==> config.mk <==
export PLATFORM = asap7
export DESIGN_NAME = video_cfg_bank
export DESIGN_NICKNAME = d
export VERILOG_FILES = /design/src/rtl/video_cfg_bank.sv
export SDC_FILE = /design/constraint.sdc
export NUM_CORES = 1
export LEC_CHECK = 0
export BUFFER_PORTS_ARGS = -buffer_cell BUFx2_ASAP7_75t_R
export CORE_UTILIZATION = 40
export CORNER = BC
export CTS_CLUSTER_SIZE = 25
export DETAILED_ROUTE_END_ITERATION = 8
export PLACE_DENSITY = 0.67
export SLEW_MARGIN = 20
export SYNTH_ARGS = -nofsm -noshare
export SYNTH_HDL_FRONTEND = slang
export SYNTH_SLANG_ARGS = --single-unit
==> constraint.sdc <==
# times in ps, capacitances in fF
create_clock -name clk -period 280 [get_ports clk]
set_clock_uncertainty 5 [all_clocks]
set_input_delay 42 -clock clk [delete_from_list [all_inputs] [get_ports clk]]
set_output_delay 42 -clock clk [all_outputs]
set_load 10 [all_outputs]
==> src/rtl/video_cfg_bank.sv <==
// Multi-profile video timing register bank: MCU programs inactive profiles,
// the active one switches atomically on flyback, on force, or on timeout.
module video_cfg_bank #(
  parameter int NUM_SETS       = 2,
  parameter int COORD_W        = 11,
  parameter int SYNC_STAGES    = 2,
  parameter int TIMEOUT_CYCLES = 2000000,
  parameter int FRAME_W        = 16
) (
  input  logic               clk,
  input  logic               reset,
  input  logic [31:0]        reg_wdata,
  output logic [31:0]        reg_rdata,
  input  logic [7:0]         reg_addr,
  input  logic               reg_wstrobe,
  input  logic               sync_flybk,
  output logic [COORD_W-1:0] o_res_x,
  output logic [COORD_W-1:0] o_hs_fp,
  output logic [COORD_W-1:0] o_hs_width,
  output logic [COORD_W-1:0] o_hs_bp,
  output logic [COORD_W-1:0] o_res_y,
  output logic [COORD_W-1:0] o_vs_fp,
  output logic [COORD_W-1:0] o_vs_width,
  output logic [COORD_W-1:0] o_vs_bp,
  output logic [COORD_W-1:0] o_cursor_x_offset,
  output logic [7:0]         o_wpl_m1,
  output logic [2:0]         o_bpp,
  output logic               o_hires,
  output logic               o_double_x,
  output logic               o_double_y,
  output logic [1:0]         o_active_set,
  output logic               cfg_update,
  output logic [FRAME_W-1:0] frame_count
);

  localparam int TW = $clog2(TIMEOUT_CYCLES + 1);
  localparam logic [2:0]    NSETS   = 3'(NUM_SETS);
  localparam logic [TW-1:0] TO_LAST = TW'(TIMEOUT_CYCLES - 1);

  localparam logic [COORD_W-1:0] RST_RES_X = COORD_W'(640);
  localparam logic [COORD_W-1:0] RST_HS_FP = COORD_W'(40);
  localparam logic [COORD_W-1:0] RST_HS_W  = COORD_W'(20);
  localparam logic [COORD_W-1:0] RST_HS_BP = COORD_W'(68);
  localparam logic [COORD_W-1:0] RST_RES_Y = COORD_W'(256);
  localparam logic [COORD_W-1:0] RST_VS_FP = COORD_W'(40);
  localparam logic [COORD_W-1:0] RST_VS_W  = COORD_W'(5);
  localparam logic [COORD_W-1:0] RST_VS_BP = COORD_W'(67);
  localparam logic [COORD_W-1:0] RST_CURS  = COORD_W'(217);

  typedef enum logic {S_IDLE = 1'b0, S_PENDING = 1'b1} state_t;

  function automatic logic [31:0] ext_c(input logic [COORD_W-1:0] v);
    return {{(32-COORD_W){1'b0}}, v};
  endfunction

  // Profile storage is always four deep; sets >= NUM_SETS are never written.
  logic [COORD_W-1:0] r_res_x [4];
  logic [COORD_W-1:0] r_hs_fp [4];
  logic [COORD_W-1:0] r_hs_w  [4];
  logic [COORD_W-1:0] r_hs_bp [4];
  logic [COORD_W-1:0] r_res_y [4];
  logic [COORD_W-1:0] r_vs_fp [4];
  logic [COORD_W-1:0] r_vs_w  [4];
  logic [COORD_W-1:0] r_vs_bp [4];
  logic [COORD_W-1:0] r_curs  [4];
  logic [7:0]         r_wpl   [4];
  logic [2:0]         r_bpp   [4];
  logic               r_hires [4];
  logic               r_dbl_x [4];
  logic               r_dbl_y [4];

  logic [SYNC_STAGES-1:0] r_sync;
  logic                   r_flybk_d, r_edge;
  logic [FRAME_W-1:0]     r_frame;
  state_t                 r_state, w_state_nxt;
  logic [1:0]             r_active, w_active_nxt, r_target, w_target_nxt;
  logic [TW-1:0]          r_cnt, w_cnt_nxt;
  logic                   w_apply, w_timeout_hit;
  logic                   r_cfg_update, r_err_wr, r_timeout, r_err_bad;

  logic [1:0] w_set, w_tgt, w_pend_tgt;
  logic [3:0] w_idx;
  logic       w_set_ok, w_tgt_ok, w_ctrl_wr, w_commit, w_force, w_clear, w_bad;
  logic       w_set_wr, w_wr_act, w_cfg_wr, w_flybk;
  logic       w_unused;

  assign w_set      = reg_addr[7:6];
  assign w_idx      = reg_addr[5:2];
  assign w_set_ok   = ({1'b0, w_set} < NSETS);
  assign w_tgt      = reg_wdata[5:4];
  assign w_tgt_ok   = ({1'b0, w_tgt} < NSETS);
  assign w_ctrl_wr  = reg_wstrobe & w_set_ok & (w_idx == 4'hC);
  assign w_commit   = w_ctrl_wr & reg_wdata[0];
  assign w_force    = w_ctrl_wr & reg_wdata[1];
  assign w_clear    = w_ctrl_wr & reg_wdata[8];
  assign w_bad      = w_ctrl_wr & (reg_wdata[0] | reg_wdata[1]) & ~w_tgt_ok;
  assign w_set_wr   = reg_wstrobe & w_set_ok & (w_idx <= 4'd9);
  assign w_wr_act   = w_set_wr & (w_set == r_active);
  assign w_cfg_wr   = w_set_wr & (w_set != r_active);
  assign w_flybk    = r_sync[SYNC_STAGES-1];
  assign w_pend_tgt = (r_state == S_PENDING) ? r_target : 2'd0;
  assign w_unused   = ^{reg_wdata, reg_addr[1:0]};

  assign cfg_update   = r_cfg_update;
  assign frame_count  = r_frame;
  assign o_active_set = r_active;

  // Flyback synchroniser, edge detect and frame counter.
  always_ff @(posedge clk) begin
    if (reset) begin
      r_sync    <= '0;
      r_flybk_d <= 1'b0;
      r_edge    <= 1'b0;
      r_frame   <= '0;
    end else begin
      r_sync    <= {r_sync[SYNC_STAGES-2:0], sync_flybk};
      r_flybk_d <= w_flybk;
      r_edge    <= w_flybk & ~r_flybk_d;
      r_frame   <= r_frame + FRAME_W'(r_edge);
    end
  end

  // Commit state machine next-state: force beats a commit write, which beats edge/timeout.
  always_comb begin
    w_state_nxt   = r_state;
    w_active_nxt  = r_active;
    w_target_nxt  = r_target;
    w_cnt_nxt     = r_cnt;
    w_apply       = 1'b0;
    w_timeout_hit = 1'b0;
    if (w_force && w_tgt_ok) begin
      w_active_nxt = w_tgt;
      w_apply      = 1'b1;
      w_state_nxt  = S_IDLE;
      w_cnt_nxt    = '0;
    end else if (w_commit && w_tgt_ok) begin
      w_state_nxt  = S_PENDING;
      w_target_nxt = w_tgt;
      w_cnt_nxt    = '0;
    end else begin
      case (r_state)
        S_IDLE: w_cnt_nxt = '0;
        S_PENDING: begin
          if (r_edge || (r_cnt == TO_LAST)) begin
            w_active_nxt  = r_target;
            w_apply       = 1'b1;
            w_state_nxt   = S_IDLE;
            w_cnt_nxt     = '0;
            w_timeout_hit = ~r_edge;
          end else begin
            w_cnt_nxt = r_cnt + TW'(1);
          end
        end
        default: w_state_nxt = S_IDLE;
      endcase
    end
  end

  // Commit state register, update strobe and sticky flags (set wins over clear).
  always_ff @(posedge clk) begin
    if (reset) begin
      r_state      <= S_IDLE;
      r_active     <= 2'd0;
      r_target     <= 2'd0;
      r_cnt        <= '0;
      r_cfg_update <= 1'b0;
      r_err_wr     <= 1'b0;
      r_timeout    <= 1'b0;
      r_err_bad    <= 1'b0;
    end else begin
      r_state      <= w_state_nxt;
      r_active     <= w_active_nxt;
      r_target     <= w_target_nxt;
      r_cnt        <= w_cnt_nxt;
      r_cfg_update <= w_apply;
      r_err_wr     <= (r_err_wr  & ~w_clear) | w_wr_act;
      r_timeout    <= (r_timeout & ~w_clear) | w_timeout_hit;
      r_err_bad    <= (r_err_bad & ~w_clear) | w_bad;
    end
  end

  // Profile register file writes (inactive sets only).
  always_ff @(posedge clk) begin
    if (reset) begin
      for (int s = 0; s < 4; s++) begin
        r_res_x[s] <= RST_RES_X;
        r_hs_fp[s] <= RST_HS_FP;
        r_hs_w[s]  <= RST_HS_W;
        r_hs_bp[s] <= RST_HS_BP;
        r_res_y[s] <= RST_RES_Y;
        r_vs_fp[s] <= RST_VS_FP;
        r_vs_w[s]  <= RST_VS_W;
        r_vs_bp[s] <= RST_VS_BP;
        r_curs[s]  <= RST_CURS;
        r_wpl[s]   <= 8'd79;
        r_bpp[s]   <= 3'd2;
        r_hires[s] <= 1'b0;
        r_dbl_x[s] <= 1'b0;
        r_dbl_y[s] <= 1'b1;
      end
    end else if (w_cfg_wr) begin
      case (w_idx)
        4'd0: begin
          r_res_x[w_set] <= reg_wdata[COORD_W-1:0];
          r_dbl_x[w_set] <= reg_wdata[31];
        end
        4'd1: r_hs_fp[w_set] <= reg_wdata[COORD_W-1:0];
        4'd2: r_hs_w[w_set]  <= reg_wdata[COORD_W-1:0];
        4'd3: r_hs_bp[w_set] <= reg_wdata[COORD_W-1:0];
        4'd4: begin
          r_res_y[w_set] <= reg_wdata[COORD_W-1:0];
          r_dbl_y[w_set] <= reg_wdata[31];
        end
        4'd5: r_vs_fp[w_set] <= reg_wdata[COORD_W-1:0];
        4'd6: r_vs_w[w_set]  <= reg_wdata[COORD_W-1:0];
        4'd7: r_vs_bp[w_set] <= reg_wdata[COORD_W-1:0];
        4'd8: r_wpl[w_set]   <= reg_wdata[7:0];
        4'd9: begin
          r_hires[w_set] <= reg_wdata[31];
          r_bpp[w_set]   <= reg_wdata[30:28];
          r_curs[w_set]  <= reg_wdata[COORD_W-1:0];
        end
        default: ;
      endcase
    end
  end

  // Exported profile follows the next active index so it lands with cfg_update.
  always_ff @(posedge clk) begin
    if (reset) begin
      o_res_x           <= RST_RES_X;
      o_hs_fp           <= RST_HS_FP;
      o_hs_width        <= RST_HS_W;
      o_hs_bp           <= RST_HS_BP;
      o_res_y           <= RST_RES_Y;
      o_vs_fp           <= RST_VS_FP;
      o_vs_width        <= RST_VS_W;
      o_vs_bp           <= RST_VS_BP;
      o_cursor_x_offset <= RST_CURS;
      o_wpl_m1          <= 8'd79;
      o_bpp             <= 3'd2;
      o_hires           <= 1'b0;
      o_double_x        <= 1'b0;
      o_double_y        <= 1'b1;
    end else begin
      o_res_x           <= r_res_x[w_active_nxt];
      o_hs_fp           <= r_hs_fp[w_active_nxt];
      o_hs_width        <= r_hs_w[w_active_nxt];
      o_hs_bp           <= r_hs_bp[w_active_nxt];
      o_res_y           <= r_res_y[w_active_nxt];
      o_vs_fp           <= r_vs_fp[w_active_nxt];
      o_vs_width        <= r_vs_w[w_active_nxt];
      o_vs_bp           <= r_vs_bp[w_active_nxt];
      o_cursor_x_offset <= r_curs[w_active_nxt];
      o_wpl_m1          <= r_wpl[w_active_nxt];
      o_bpp             <= r_bpp[w_active_nxt];
      o_hires           <= r_hires[w_active_nxt];
      o_double_x        <= r_dbl_x[w_active_nxt];
      o_double_y        <= r_dbl_y[w_active_nxt];
    end
  end

  // Combinational register read mux.
  always_comb begin
    reg_rdata = 32'd0;
    if (!w_set_ok) begin
      reg_rdata = 32'd0;
    end else begin
      case (w_idx)
        4'd0: reg_rdata = ext_c(r_res_x[w_set]) | {r_dbl_x[w_set], 31'd0};
        4'd1: reg_rdata = ext_c(r_hs_fp[w_set]);
        4'd2: reg_rdata = ext_c(r_hs_w[w_set]);
        4'd3: reg_rdata = ext_c(r_hs_bp[w_set]);
        4'd4: reg_rdata = ext_c(r_res_y[w_set]) | {r_dbl_y[w_set], 31'd0};
        4'd5: reg_rdata = ext_c(r_vs_fp[w_set]);
        4'd6: reg_rdata = ext_c(r_vs_w[w_set]);
        4'd7: reg_rdata = ext_c(r_vs_bp[w_set]);
        4'd8: reg_rdata = {24'd0, r_wpl[w_set]};
        4'd9: reg_rdata = ext_c(r_curs[w_set]) | {r_hires[w_set], r_bpp[w_set], 28'd0};
        4'hD: reg_rdata = {12'd0, r_err_bad, r_timeout, r_err_wr, w_flybk, 6'd0,
                           w_pend_tgt, 2'd0, r_active, 3'd0, (r_state == S_PENDING)};
        4'hE: reg_rdata = 32'(r_frame);
        default: reg_rdata = 32'd0;
      endcase
    end
  end

endmodule

==> reports/results.tsv, run 1 <==
stage	metric	value	unit
status	status	finished with violations	
status	violated checks	negative setup slack	
flow_run	max-cap violations	0	
final_layout	commonest non-fill, non-tap cell in the layout	DFFHQNx1	
worst_hold_path	HP Start	reg_wdata[1]	
grt	number of global-route vias before repair	24573	
worst_setup_path	Worst Path Arrival	275	ps
logic_synthesis	Yosys cell types	42	
logic_synthesis	Syn Area/Cell	0.124	um2
floorplan	die area	0.00101	mm2
clock_network	Worst-Skew Late Latency	78	ps
clock_network	CTS buffer count	27	
timing	max-slew violations	0	
floorplan	IO Pins	208	
timing	Final min period	322	ps
routing	routed vias/inst	8.37	
worst_setup_path	RR Endpoint	o_wpl_m1[7]	
clock_network	H-Tree Depth	1	
final_layout	area of the multi-input gates	170	um2
worst_setup_path	Worst setup startpoint	r_res_y[3][7]	
pwr	pwr/cell area	13200	mW/mm2
worst_hold_path	Hold Crit Depth	3	
logic_synthesis	Synth Register Bits	503	
logic_synthesis	Synth Instances	2847	
final_layout	fill cell count	4344	
worst_setup_path	crit path max fanout	3	
routing	Routed M4 length	1520	um
routing	routed wire length	10900	um
worst_setup_path	CP endpoint kind	primary output	
grt	first-pass GRT wire length	15300	um
worst_hold_path	min-delay worst type	primary input to register	
clock_network	CTS Buffer Depth	3	
timing	Final Worst Setup Slack	-42.3	ps
timing	final hold vios	0	
final_layout	# diodes	0	
floorplan	chip width	31.8	um
final_layout	commonest cells after routing, fill and taps aside	DFFHQNx1, INVx1, OR4x1	
final_layout	Finished Layout Cells	3444	
logic_synthesis	share of the synthesized area in the top cell type	0.414	
grt	GRT Total Usage	0.123	
clock_network	clk slew on worst S/H paths	18	ps
logic_synthesis	Synth area leader	DFFHQNx1	
routing	DR WL M3	5190	um
logic_synthesis	Synth Cell Area	354	um2
final_layout	final instance area	415	um2
logic_synthesis	sequential share of the synthesized area	0.414	
final_layout	sequential standard cell area	147	um2
placement	Area after DPL	379	um2
floorplan	Die Ht	31.8	um
worst_setup_path	CP startpoint kind	register	
timing	unrepaired setup endpoints after global routing	true	
logic_synthesis	Synth warnings	1	
worst_setup_path	reg2reg setup slack	-30	ps
final_layout	share of post-route cells with drive strength above 1	0.285	
grt	pin count of the biggest net entering global routing	73	
floorplan	core area	874	um2
timing	fin crit share	1.15	
clock_network	Clock Tree Root	BUFx8	
placement	RePlAce Congestion	0.617	
routing	Detail Route Antenna Nets	0	
clock_network	Sink Count	503	
routing	WL per Instance	3.17	um
logic_synthesis	dominant synthesized flop cell	DFFHQNx1	
logic_synthesis	synth top area cells	DFFHQNx1, OR4x1, AO21x1	
clock_network	CTS tree	done	
floorplan	Cell Rows	109	
pwr	Pleak	302	nW
routing	M2 wire length	3880	um
placement	Placed Cells	3253	
routing	Via Count	28830	
floorplan	starting density of the core	0.405	
timing	Hold WS	5.65	ps
timing	Setup Viol. Count Final	125	
timing	max_slew headroom	0.569	
worst_setup_path	RR Startpoint	r_cnt[4]	
worst_hold_path	WHS Endpoint	r_hs_fp[0][1]	
worst_setup_path	Worst Path Required	233	ps
grt	total grt overflow	0	
placement	IO Port Bufs	180	
worst_setup_path	Reg2Reg Depth	12	
routing	DR pass1 iterations	6	
routing	1st-iter DRT viols	795	
logic_synthesis	FFs w/ async S/R, synth	0	
final_layout	synth-to-layout area growth	17.1	%
final_layout	final net count	3200	
pwr	maximum vdd drop	7620	uV
routing	Residual DRC	0	
worst_setup_path	WS Path Type	register to primary output	
timing	Fmax	3100	MHz
placement	Post-DP HPWL	7220	um
timing	slew at the pin closest to its max-slew limit	138	ps
worst max-delay path, stage by stage, from the launching register on:
cell and delay [ps]:
DFFHQNx1 46, NAND2x1 8, OA211x2 25, AO21x1 15, AO32x1 23, OR4x1 32, INVx1 13, AOI21x1 12
BUFx6f 18
sequential cells by signal, summed over array words and instances, names as in the netlist, 16 cells and up:
signal       flops
frame_count     16
r_cnt           21
r_curs          33
r_hs_bp         33
r_hs_fp         33
r_hs_w          33
r_res_x         33
r_res_y         33
r_vs_bp         33
r_vs_fp         33
r_vs_w          33
r_wpl           24
what timing repair did:
item / 4_1_cts / 5_1_grt
gates cloned: 48 / 10
hold buffers: 24 / 0
setup buffers: 54 / 23
endpoints found under the setup margin: 108 / 126
resized for setup: 224 / 45
pin swaps: 210 / 173
endpoints found under the hold margin: 21 / 0
area by class of cell:
cell class	count	share of cell area
multi-input combinational	1684	0.409
sequential	503	0.354
timing repair buffer	561	0.152
inverter	371	0.0393
clock buffer	37	0.0243
tap	273	0.0192
clock inverter	7	0.00151
tie	8	0.000843
cells in the mapped netlist, drive strengths merged, types with 5 or more instances:
cell and n:
OR3 98, XOR2 6, OA21 76, AND2 57, AND3 224, AO32 19
XNOR2 9, NAND3 89, BUF 288, AO21 272, AND4 6, AOI22 7
DFFHQN 503, AND5 5, OAI21 19, OR4 323, OR5 7, NOR2 136
OA211 94, NAND2 141, INV 371, AOI21 10, OR2 34, AO221 33
per-layer routing:
layer	GRT usage	vias up	share of wire
M5	0.0219	8	0.029
M1	-	10389	-
M2	0.290	15719	0.36
M7	0	-	0.00082
M6	0	6	0.00037
M4	0.0392	292	0.14
M3	0.250	2416	0.48
worst max-delay path by stage:
stage	endpoint	slack, ps	depth (start not counted)
6_report	reg_rdata[7]	-42	8
5_1_grt	reg_rdata[8]	-46	8
4_1_cts	reg_rdata[8]	-45	8
3_5_place_dp	reg_rdata[8]	-33	10
3_3_place_gp	reg_rdata[8]	-33	10
2_1_floorplan	reg_rdata[2]	-0.8	9
cells by family (layout without fill, tap and decap cells):
| kind of cell | Yosys count | after routing | synth area share |
|---|---|---|---|
| AOI/OAI and AO/OA | 548 | 548 | 0.160 |
| xor gates and xnor gates | 15 | 15 | 0.00679 |
| buffers and inverters | 659 | 976 | 0.108 |
| DFF | 503 | 503 | 0.414 |
| and+or+nand+nor | 1121 | 1121 | 0.311 |
| other | 1 | 8 | 0.000123 |
report_power, final:
group	switching, mW	internal (mW)
clock	0.989	1.03
sequential	0.00385	2.71
combinational	0.419	0.312
through the flow:
step	power [mW]	setup TNS, ps	util	setup WS (ps)
final	5.47	-2391	0.475	-42.3
after global routing	5.54	-3080	0.475	-46.0
after CTS	5.43	-2431	0.470	-45.1
after detailed placement	3.34	-3162	0.434	-33.1
after global placement	3.34	-3041	0.434	-33.4
after floorplan	3.21	-0.910	-	-0.841
Note: power is estimated with default switching activity, not from simulation.
==> inputs of run 2 (changes only) <==
==> constraint.sdc (replaced) <==
# times in ps, capacitances in fF
create_clock -name clk -period 280 [get_ports clk]
set_clock_uncertainty 5 [all_clocks]
set_input_delay 28 -clock clk [delete_from_list [all_inputs] [get_ports clk]]
set_output_delay 28 -clock clk [all_outputs]
set_load 10 [all_outputs]
==> run 2 against run 1 <==
  * The flow still finishes with violations (negative setup slack)
  * First-iteration DRC count rose by 14%
  * Worst setup slack improved by 2.3 ps
  * Critical path depth increased by 4
  * Sequential share of layout area shrank 0.41 points
  * Clock-buffer cell count rose by 1
  * Global-route usage is 0.18 points higher
  * Combinational power rose by 10%
  * Cell count up 0.73%
  * Utilization increased by 0.55 points
  * Total power rose by 3.5%
  * Routed wire length rose by 2.0%
==> reports/results.tsv, run 2 (synthesized netlist as in run 1, its figures left out) <==
stage	metric	value	unit	change
status	violated checks	negative setup slack		
routing	routed wire length	11100	um	+2.0%
floorplan	Cell Rows	109		unchanged
worst_setup_path	WP depth	12		+4
grt	pin count of the biggest net entering global routing	86		+18%
worst_setup_path	CP top delay family	simple AND/OR/NAND/NOR gates		
timing	Fmax	3130	MHz	+0.72%
pwr	maximum vdd drop	6140	uV	-20%
worst_setup_path	CP endpoint	o_vs_fp[2]		
placement	Post-DP HPWL	7050	um	-2.3%
pwr	Comb power frac	0.142		+0.008
clock_network	Worst-Skew Late Latency	83	ps	+5 ps
final_layout	synth-to-layout area growth	18.5	%	
grt	M4 Track Usage GR	0.0445		+0.00534
floorplan	Die Ht	31.8	um	unchanged
pwr	Pleak	309	nW	+2.3%
pwr	Cell Int Power	4.19	mW	+3.4%
routing	DR pass1 iterations	6		unchanged
grt	GRT Total Usage	0.125		+0.00175
final_layout	commonest cells after routing, fill and taps aside	DFFHQNx1, INVx1, OR4x1		
clock_network	clk slew on worst S/H paths	26	ps	+8 ps
timing	unrepaired setup endpoints after global routing	true		
pwr	pwr/cell area	13500	mW/mm2	+2.3%
floorplan	IO Pins	208		unchanged
worst_setup_path	crit-path max cell delay	41	ps	-5 ps
worst_setup_path	crit path max fanout	7		+4
worst_setup_path	Buf+Inv Stages, Crit Path	5		+3
grt	number of global-route vias before repair	24875		+1.2%
grt	total grt overflow	0		unchanged
worst_setup_path	worst path cell trace	OR5x1 > BUFx3 > NOR2x2 > AO31x2 > BUFx3 > AOI22x1 > OA21x2 > BUFx6f > BUFx12f > BUFx12f > OR4x1 > NAND3x1		
routing	routed vias/inst	8.39		+0.28%
worst_setup_path	RR Endpoint	o_vs_fp[2]		
routing	1st-iter DRT viols	908		+14%
final_layout	final net count	3220		+0.63%
timing	slew at the pin closest to its max-slew limit	177	ps	+39.3 ps
grt	M3 Usage GRT	0.248		-0.00188
clock_network	CTS buffer count	27		unchanged
floorplan	starting density of the core	0.405		unchanged
worst_hold_path	Hold Crit Depth	4		+1
floorplan	die area	0.00101	mm2	unchanged
grt	M2 Use GR	0.291		+0.00138
pwr	part of the power in registers	0.479		-0.017
worst_setup_path	Worst Path Arrival	376	ps	+100 ps
worst_setup_path	reg2reg setup slack	-40	ps	-10 ps
placement	IO Port Bufs	180		unchanged
placement	RePlAce Congestion	0.616		-0.13%
timing	max-slew violations	0		unchanged
worst_hold_path	min-delay worst type	primary input to register		
pwr	Clock Power Share	0.379		+0.009
timing	Final min period	320	ps	-2.32 ps
final_layout	commonest non-fill, non-tap cell in the layout	DFFHQNx1		
floorplan	core area	874	um2	unchanged
pwr	P_sw	1.46	mW	+3.6%
worst_setup_path	WS Path Type	register to register		
grt	first-pass GRT wire length	15400	um	+1.1%
timing	max_slew headroom	0.446		-0.123
worst_setup_path	CP endpoint kind	register		
worst_setup_path	critical path's slowest cell	DFFHQNx1		
clock_network	CTS tree	done		
status	status	finished with violations		
flow_run	max-cap violations	0		unchanged
routing	Detail Route Antenna Nets	0		unchanged
final_layout	# diodes	0		unchanged
final_layout	share of post-route cells with drive strength above 1	0.290		+0.00496
floorplan	chip width	31.8	um	unchanged
worst_setup_path	RR Startpoint	r_cnt[3]		
clock_network	CTS Buffer Depth	3		unchanged
timing	Setup Viol. Count Final	125		unchanged
worst_setup_path	Worst Path Required	336	ps	+103 ps
timing	final hold vios	0		unchanged
pwr	switching portion of total power	0.259		+0.000308
routing	Via Count	29121		+1.0%
timing	Final Worst Setup Slack	-40.0	ps	+2.32 ps
worst_setup_path	Reg2Reg Depth	12		unchanged
routing	WL per Instance	3.21	um	+1.3%
clock_network	H-Tree Depth	1		unchanged
worst_setup_path	Worst setup startpoint	r_cnt[3]		
timing	Hold WS	3.00	ps	-2.65 ps
clock_network	Clock Tree Root	BUFx8		
clock_network	Sink Count	503		unchanged
routing	Residual DRC	0		unchanged
final_layout	Layout Utilization	0.480		+0.00552
timing	fin crit share	1.14		-0.00828
grt	layer with the highest usage	M2		
pwr	Overall Power	5.66	mW	+3.5%
worst_setup_path	CP startpoint kind	register		
-- run 2: cell types whose count changed in the layout (fill, tap and decap cells not counted), moves of 2 or more --
| cell | previous run | this run |
|---|---|---|
| INVx3 | 5 | 9 |
| BUFx3 | 196 | 172 |
| BUFx24 | 1 | 3 |
| BUFx12f | 61 | 73 |
| BUFx2 | 194 | 226 |
| AO21x2 | 2 | 0 |
| BUFx6f | 103 | 101 |
| AO21x1 | 270 | 272 |
| OR2x6 | 0 | 2 |
-- run 2: how the worst min path moves through the flow --
stage / startpoint / slack (ps) / endpoint
after detailed placement: r_dbl_y[2] / 26 / r_dbl_y[2]
after global routing: reg_wdata[4] / 2 / r_curs[0][4]
after CTS: reg_wdata[7] / 1 / r_vs_w[1][7]
final: reg_wdata[4] / 3 / r_curs[0][4]
after global placement: r_dbl_y[2] / 26 / r_dbl_y[2]
after floorplan: r_dbl_y[2] / 25 / r_dbl_y[2]
-- run 2: power by group through the flow --
stage	combinational (mW)	sequential, mW	clock, mW
floorplan	0.400	2.81	0
global placement	0.519	2.81	0
detailed placement	0.520	2.81	0
CTS	0.738	2.72	2.14
global route	0.815	2.71	2.21
finish	0.804	2.71	2.14
-- run 2: metal layers --
layer / wire length (um) / share of wire / up-vias
M1: - / - / 10435
M2: 3840 / 0.34 / 15875
M3: 5260 / 0.47 / 2481
M4: 1630 / 0.15 / 320
M5: 398 / 0.036 / 10
M6: 18 / 0.0016 / 0
M7: 0 / 0 / -
-- run 2: through the flow --
step	setup slack (ps)	instances	area [um2]	TNS (ps)
2_1_floorplan	-0.0691	2854	355	-0.0691
3_3_place_gp	-3.03	3212	374	-10.9
6_report	-40.0	3469	420	-3316
5_1_grt	-36.7	3469	420	-3150
3_5_place_dp	-4.28	3212	374	-18.6
4_1_cts	-31.8	3433	412	-2350
-- run 2: cell type report --
class                      instances  area (um2)
sequential                       503         147
inverter                         371        16.3
clock buffer                      38        10.8
tie                                8       0.350
clock inverter                    11        1.12
tap                              273        7.96
timing repair buffer             580        66.5
fill                            4404         454
multi-input combinational       1685         170
-- run 2: worst register-to-register path: stages, from the launching register on --
cell	delay, ps
DFFHQNx1	41
OR5x1	38
BUFx3	17
NOR2x2	9
AO31x2	20
BUFx3	15
AOI22x1	10
OA21x2	27
BUFx6f	17
BUFx12f	13
BUFx12f	37
OR4x1	30
NAND3x1	19
-- run 2: repair_timing --
action,in CTS,in global routing
cloned,54,20
endpoints found under the hold margin,196,0
resized for setup,234,91
setup buffers,63,29
hold buffers,55,0
pin swaps,207,202
setup endpoints to repair,100,126
==> inputs of run 3 (changes only) <==
--- a/config.mk
+++ b/config.mk
@@ -10,7 +10,7 @@
 export CORNER = BC
 export CTS_CLUSTER_SIZE = 25
 export DETAILED_ROUTE_END_ITERATION = 8
-export PLACE_DENSITY = 0.67
+export PLACE_DENSITY = 0.57
 export SLEW_MARGIN = 20
 export SYNTH_ARGS = -nofsm -noshare
 export SYNTH_HDL_FRONTEND = slang
==> run 3 against run 2 <==
  * The run still ends with negative setup slack unresolved
  * Sequential power is essentially flat
  * First-iteration DRC count is 8.6% lower
  * Clock-buffer cell count up 5
  * Critical path depth decreased by 4
  * Worst hold slack worse by 0.61 ps
  * Routed wire length grew 2.6%
  * Via count is essentially flat
  * Critical path type is now register to primary output
==> reports/results.tsv, run 3 (synthesized netlist as in run 1, its figures left out) <==
stage	metric	value	unit	change
grt	total grt overflow	0		unchanged
timing	max_slew headroom	0.555		+0.108
clock_network	CTS buffer count	28		+3.7%
worst_setup_path	crit-path max cell delay	46	ps	+5 ps
pwr	Overall Power	5.75	mW	+1.6%
worst_setup_path	CP top delay family	compound AO/OA/AOI/OAI gates		
worst_setup_path	Worst Path Arrival	280	ps	-96 ps
worst_hold_path	min-delay worst type	primary input to register		
flow_run	max-cap violations	0		unchanged
pwr	pwr/cell area	13700	mW/mm2	+1.9%
routing	Via Count	29130		+0.031%
routing	Detail Route Antenna Nets	0		unchanged
pwr	part of the power in registers	0.472		-0.007
timing	Final Worst Setup Slack	-32.9	ps	+7.04 ps
grt	GRT Total Usage	0.129		+0.00355
timing	Setup Viol. Count Final	122		-2.4%
worst_setup_path	Worst Path Required	247	ps	-89 ps
pwr	Cell Int Power	4.26	mW	+1.7%
floorplan	Die Ht	31.8	um	unchanged
clock_network	Worst-Skew Late Latency	81	ps	-2 ps
timing	Fmax	3200	MHz	+2.2%
timing	max-slew violations	0		unchanged
timing	fin crit share	1.12		-0.0251
floorplan	starting density of the core	0.405		unchanged
grt	first-pass GRT wire length	15800	um	+2.6%
pwr	maximum vdd drop	8270	uV	+35%
final_layout	commonest non-fill, non-tap cell in the layout	DFFHQNx1		
placement	RePlAce Congestion	0.610		-0.93%
worst_setup_path	CP startpoint kind	register		
routing	routed vias/inst	8.43		+0.38%
pwr	switching portion of total power	0.258		-0.000750
floorplan	die area	0.00101	mm2	unchanged
floorplan	IO Pins	208		unchanged
timing	slew at the pin closest to its max-slew limit	143	ps	-34.6 ps
final_layout	synth-to-layout area growth	18.1	%	
floorplan	core area	874	um2	unchanged
routing	DR pass1 iterations	4		-2
placement	IO Port Bufs	180		unchanged
grt	number of global-route vias before repair	25047		+0.69%
routing	routed wire length	11400	um	+2.6%
placement	Placed Cells	3213		+0.031%
clock_network	H-Tree Depth	1		unchanged
final_layout	commonest cells after routing, fill and taps aside	DFFHQNx1, INVx1, OR4x1		
floorplan	chip width	31.8	um	unchanged
status	violated checks	negative setup slack		
final_layout	Layout Utilization	0.479		-0.00157
pwr	P_sw	1.48	mW	+1.3%
clock_network	CTS tree	done		
routing	1st-iter DRT viols	830		-8.6%
clock_network	Sink Count	503		unchanged
final_layout	Finished Layout Cells	3457		-0.35%
pwr	Comb power frac	0.138		-0.004
final_layout	share of post-route cells with drive strength above 1	0.289		-0.00173
worst_setup_path	critical path's slowest cell	DFFHQNx1		
final_layout	# diodes	0		unchanged
worst_setup_path	CP endpoint kind	primary output		
grt	pin count of the biggest net entering global routing	69		-20%
timing	final hold vios	0		unchanged
routing	Residual DRC	0		unchanged
pwr	Clock Power Share	0.390		+0.011
placement	Post-DP HPWL	7350	um	+4.2%
clock_network	CTS Buffer Depth	3		unchanged
timing	unrepaired setup endpoints after global routing	true		
floorplan	Cell Rows	109		unchanged
worst_setup_path	worst path cell trace	NAND2x1 > OA211x2 > AO21x1 > AO32x1 > OR4x1 > INVx1 > AOI21x1 > BUFx6f		
routing	WL per Instance	3.31	um	+2.9%
timing	Final min period	313	ps	-7.04 ps
clock_network	Clock Tree Root	BUFx8		
pwr	Pleak	306	nW	-1.1%
clock_network	clk slew on worst S/H paths	16	ps	-10 ps
worst_setup_path	WS Path Type	register to primary output		
worst_setup_path	crit path max fanout	3		-4
final_layout	final net count	3207		-0.40%
worst_setup_path	Buf+Inv Stages, Crit Path	2		-3
status	status	finished with violations		
[run 3: cell count changes in the layout (fill, tap and decap cells not counted), sizes merged]
| cell | delta |
|---|---|
| INV | -4 |
| BUF | -8 |
| CKINVDC | +1 |
| OR2 | -1 |
[run 3: cell type report]
cell class,count,area (um2)
fill,4370,456
multi-input combinational,1684,170
sequential,503,147
timing repair buffer,567,64.3
inverter,371,16.3
clock buffer,43,11.7
tap,273,7.96
clock inverter,8,1.15
tie,8,0.350
[run 3: path summary, 6_finish.rpt]
kind / cells past startpoint / start / slack, ps / endpoint
worst max-delay path: 8 / r_res_y[3][1] / -33 / reg_rdata[1]
worst max register to register: 12 / r_cnt[0] / -25 / o_hires
worst min register to register: 1 / r_dbl_y[2] / 26 / r_dbl_y[2]
worst min-delay path: 3 / reg_wdata[6] / 2 / r_vs_w[1][6]
[run 3: routing by layer]
metal	routed length (um)	up-vias	global-route usage
M3	5500	2419	0.263
M2	4170	16046	0.303
M7	0	-	0
M1	-	10409	-
M5	271	4	0.0187
M6	2	0	0
M4	1490	252	0.0406
[run 3: timing repair]
| action | 4_1_cts | 5_1_grt |
|---|---|---|
| pin swaps | 185 | 226 |
| endpoints found under the setup margin | 69 | 128 |
| gates cloned | 44 | 17 |
| endpoints found under the hold margin | 192 | 0 |
| setup buffers | 59 | 23 |
| resized for setup | 212 | 93 |
| hold buffers | 59 | 0 |
[run 3: power by group through the flow]
stage | sequential [mW] | clock (mW) | combinational [mW]
floorplan | 2.81 | 0 | 0.400
global placement | 2.81 | 0 | 0.525
global route | 2.71 | 2.32 | 0.802
detailed placement | 2.81 | 0 | 0.525
CTS | 2.72 | 2.25 | 0.673
finish | 2.71 | 2.24 | 0.790
[run 3: worst register-to-register path, stage by stage (launching register included)]
cell and delay [ps]:
DFFHQNx1 38, OR5x1 37, BUFx3 18, NOR2x2 9, AO31x2 19, BUFx3 14, AOI22x1 12, OA21x2 30
BUFx6f 20, BUFx12f 14, BUFx12f 22, OR4x1 29, NAND3x1 19
[run 3: per-stage QoR]
stage | hold slack (ps) | cell area, um2 | setup slack, ps | TNS (ps)
finish | 2.39 | 418 | -32.9 | -2067
global route | 0.516 | 418 | -37.8 | -2867
CTS | 0.0557 | 411 | -30.7 | -1721
detailed placement | 26.5 | 375 | -20.7 | -2204
global placement | 25.7 | 375 | -19.1 | -1737
floorplan | 25.1 | 355 | -0.0691 | -0.0691
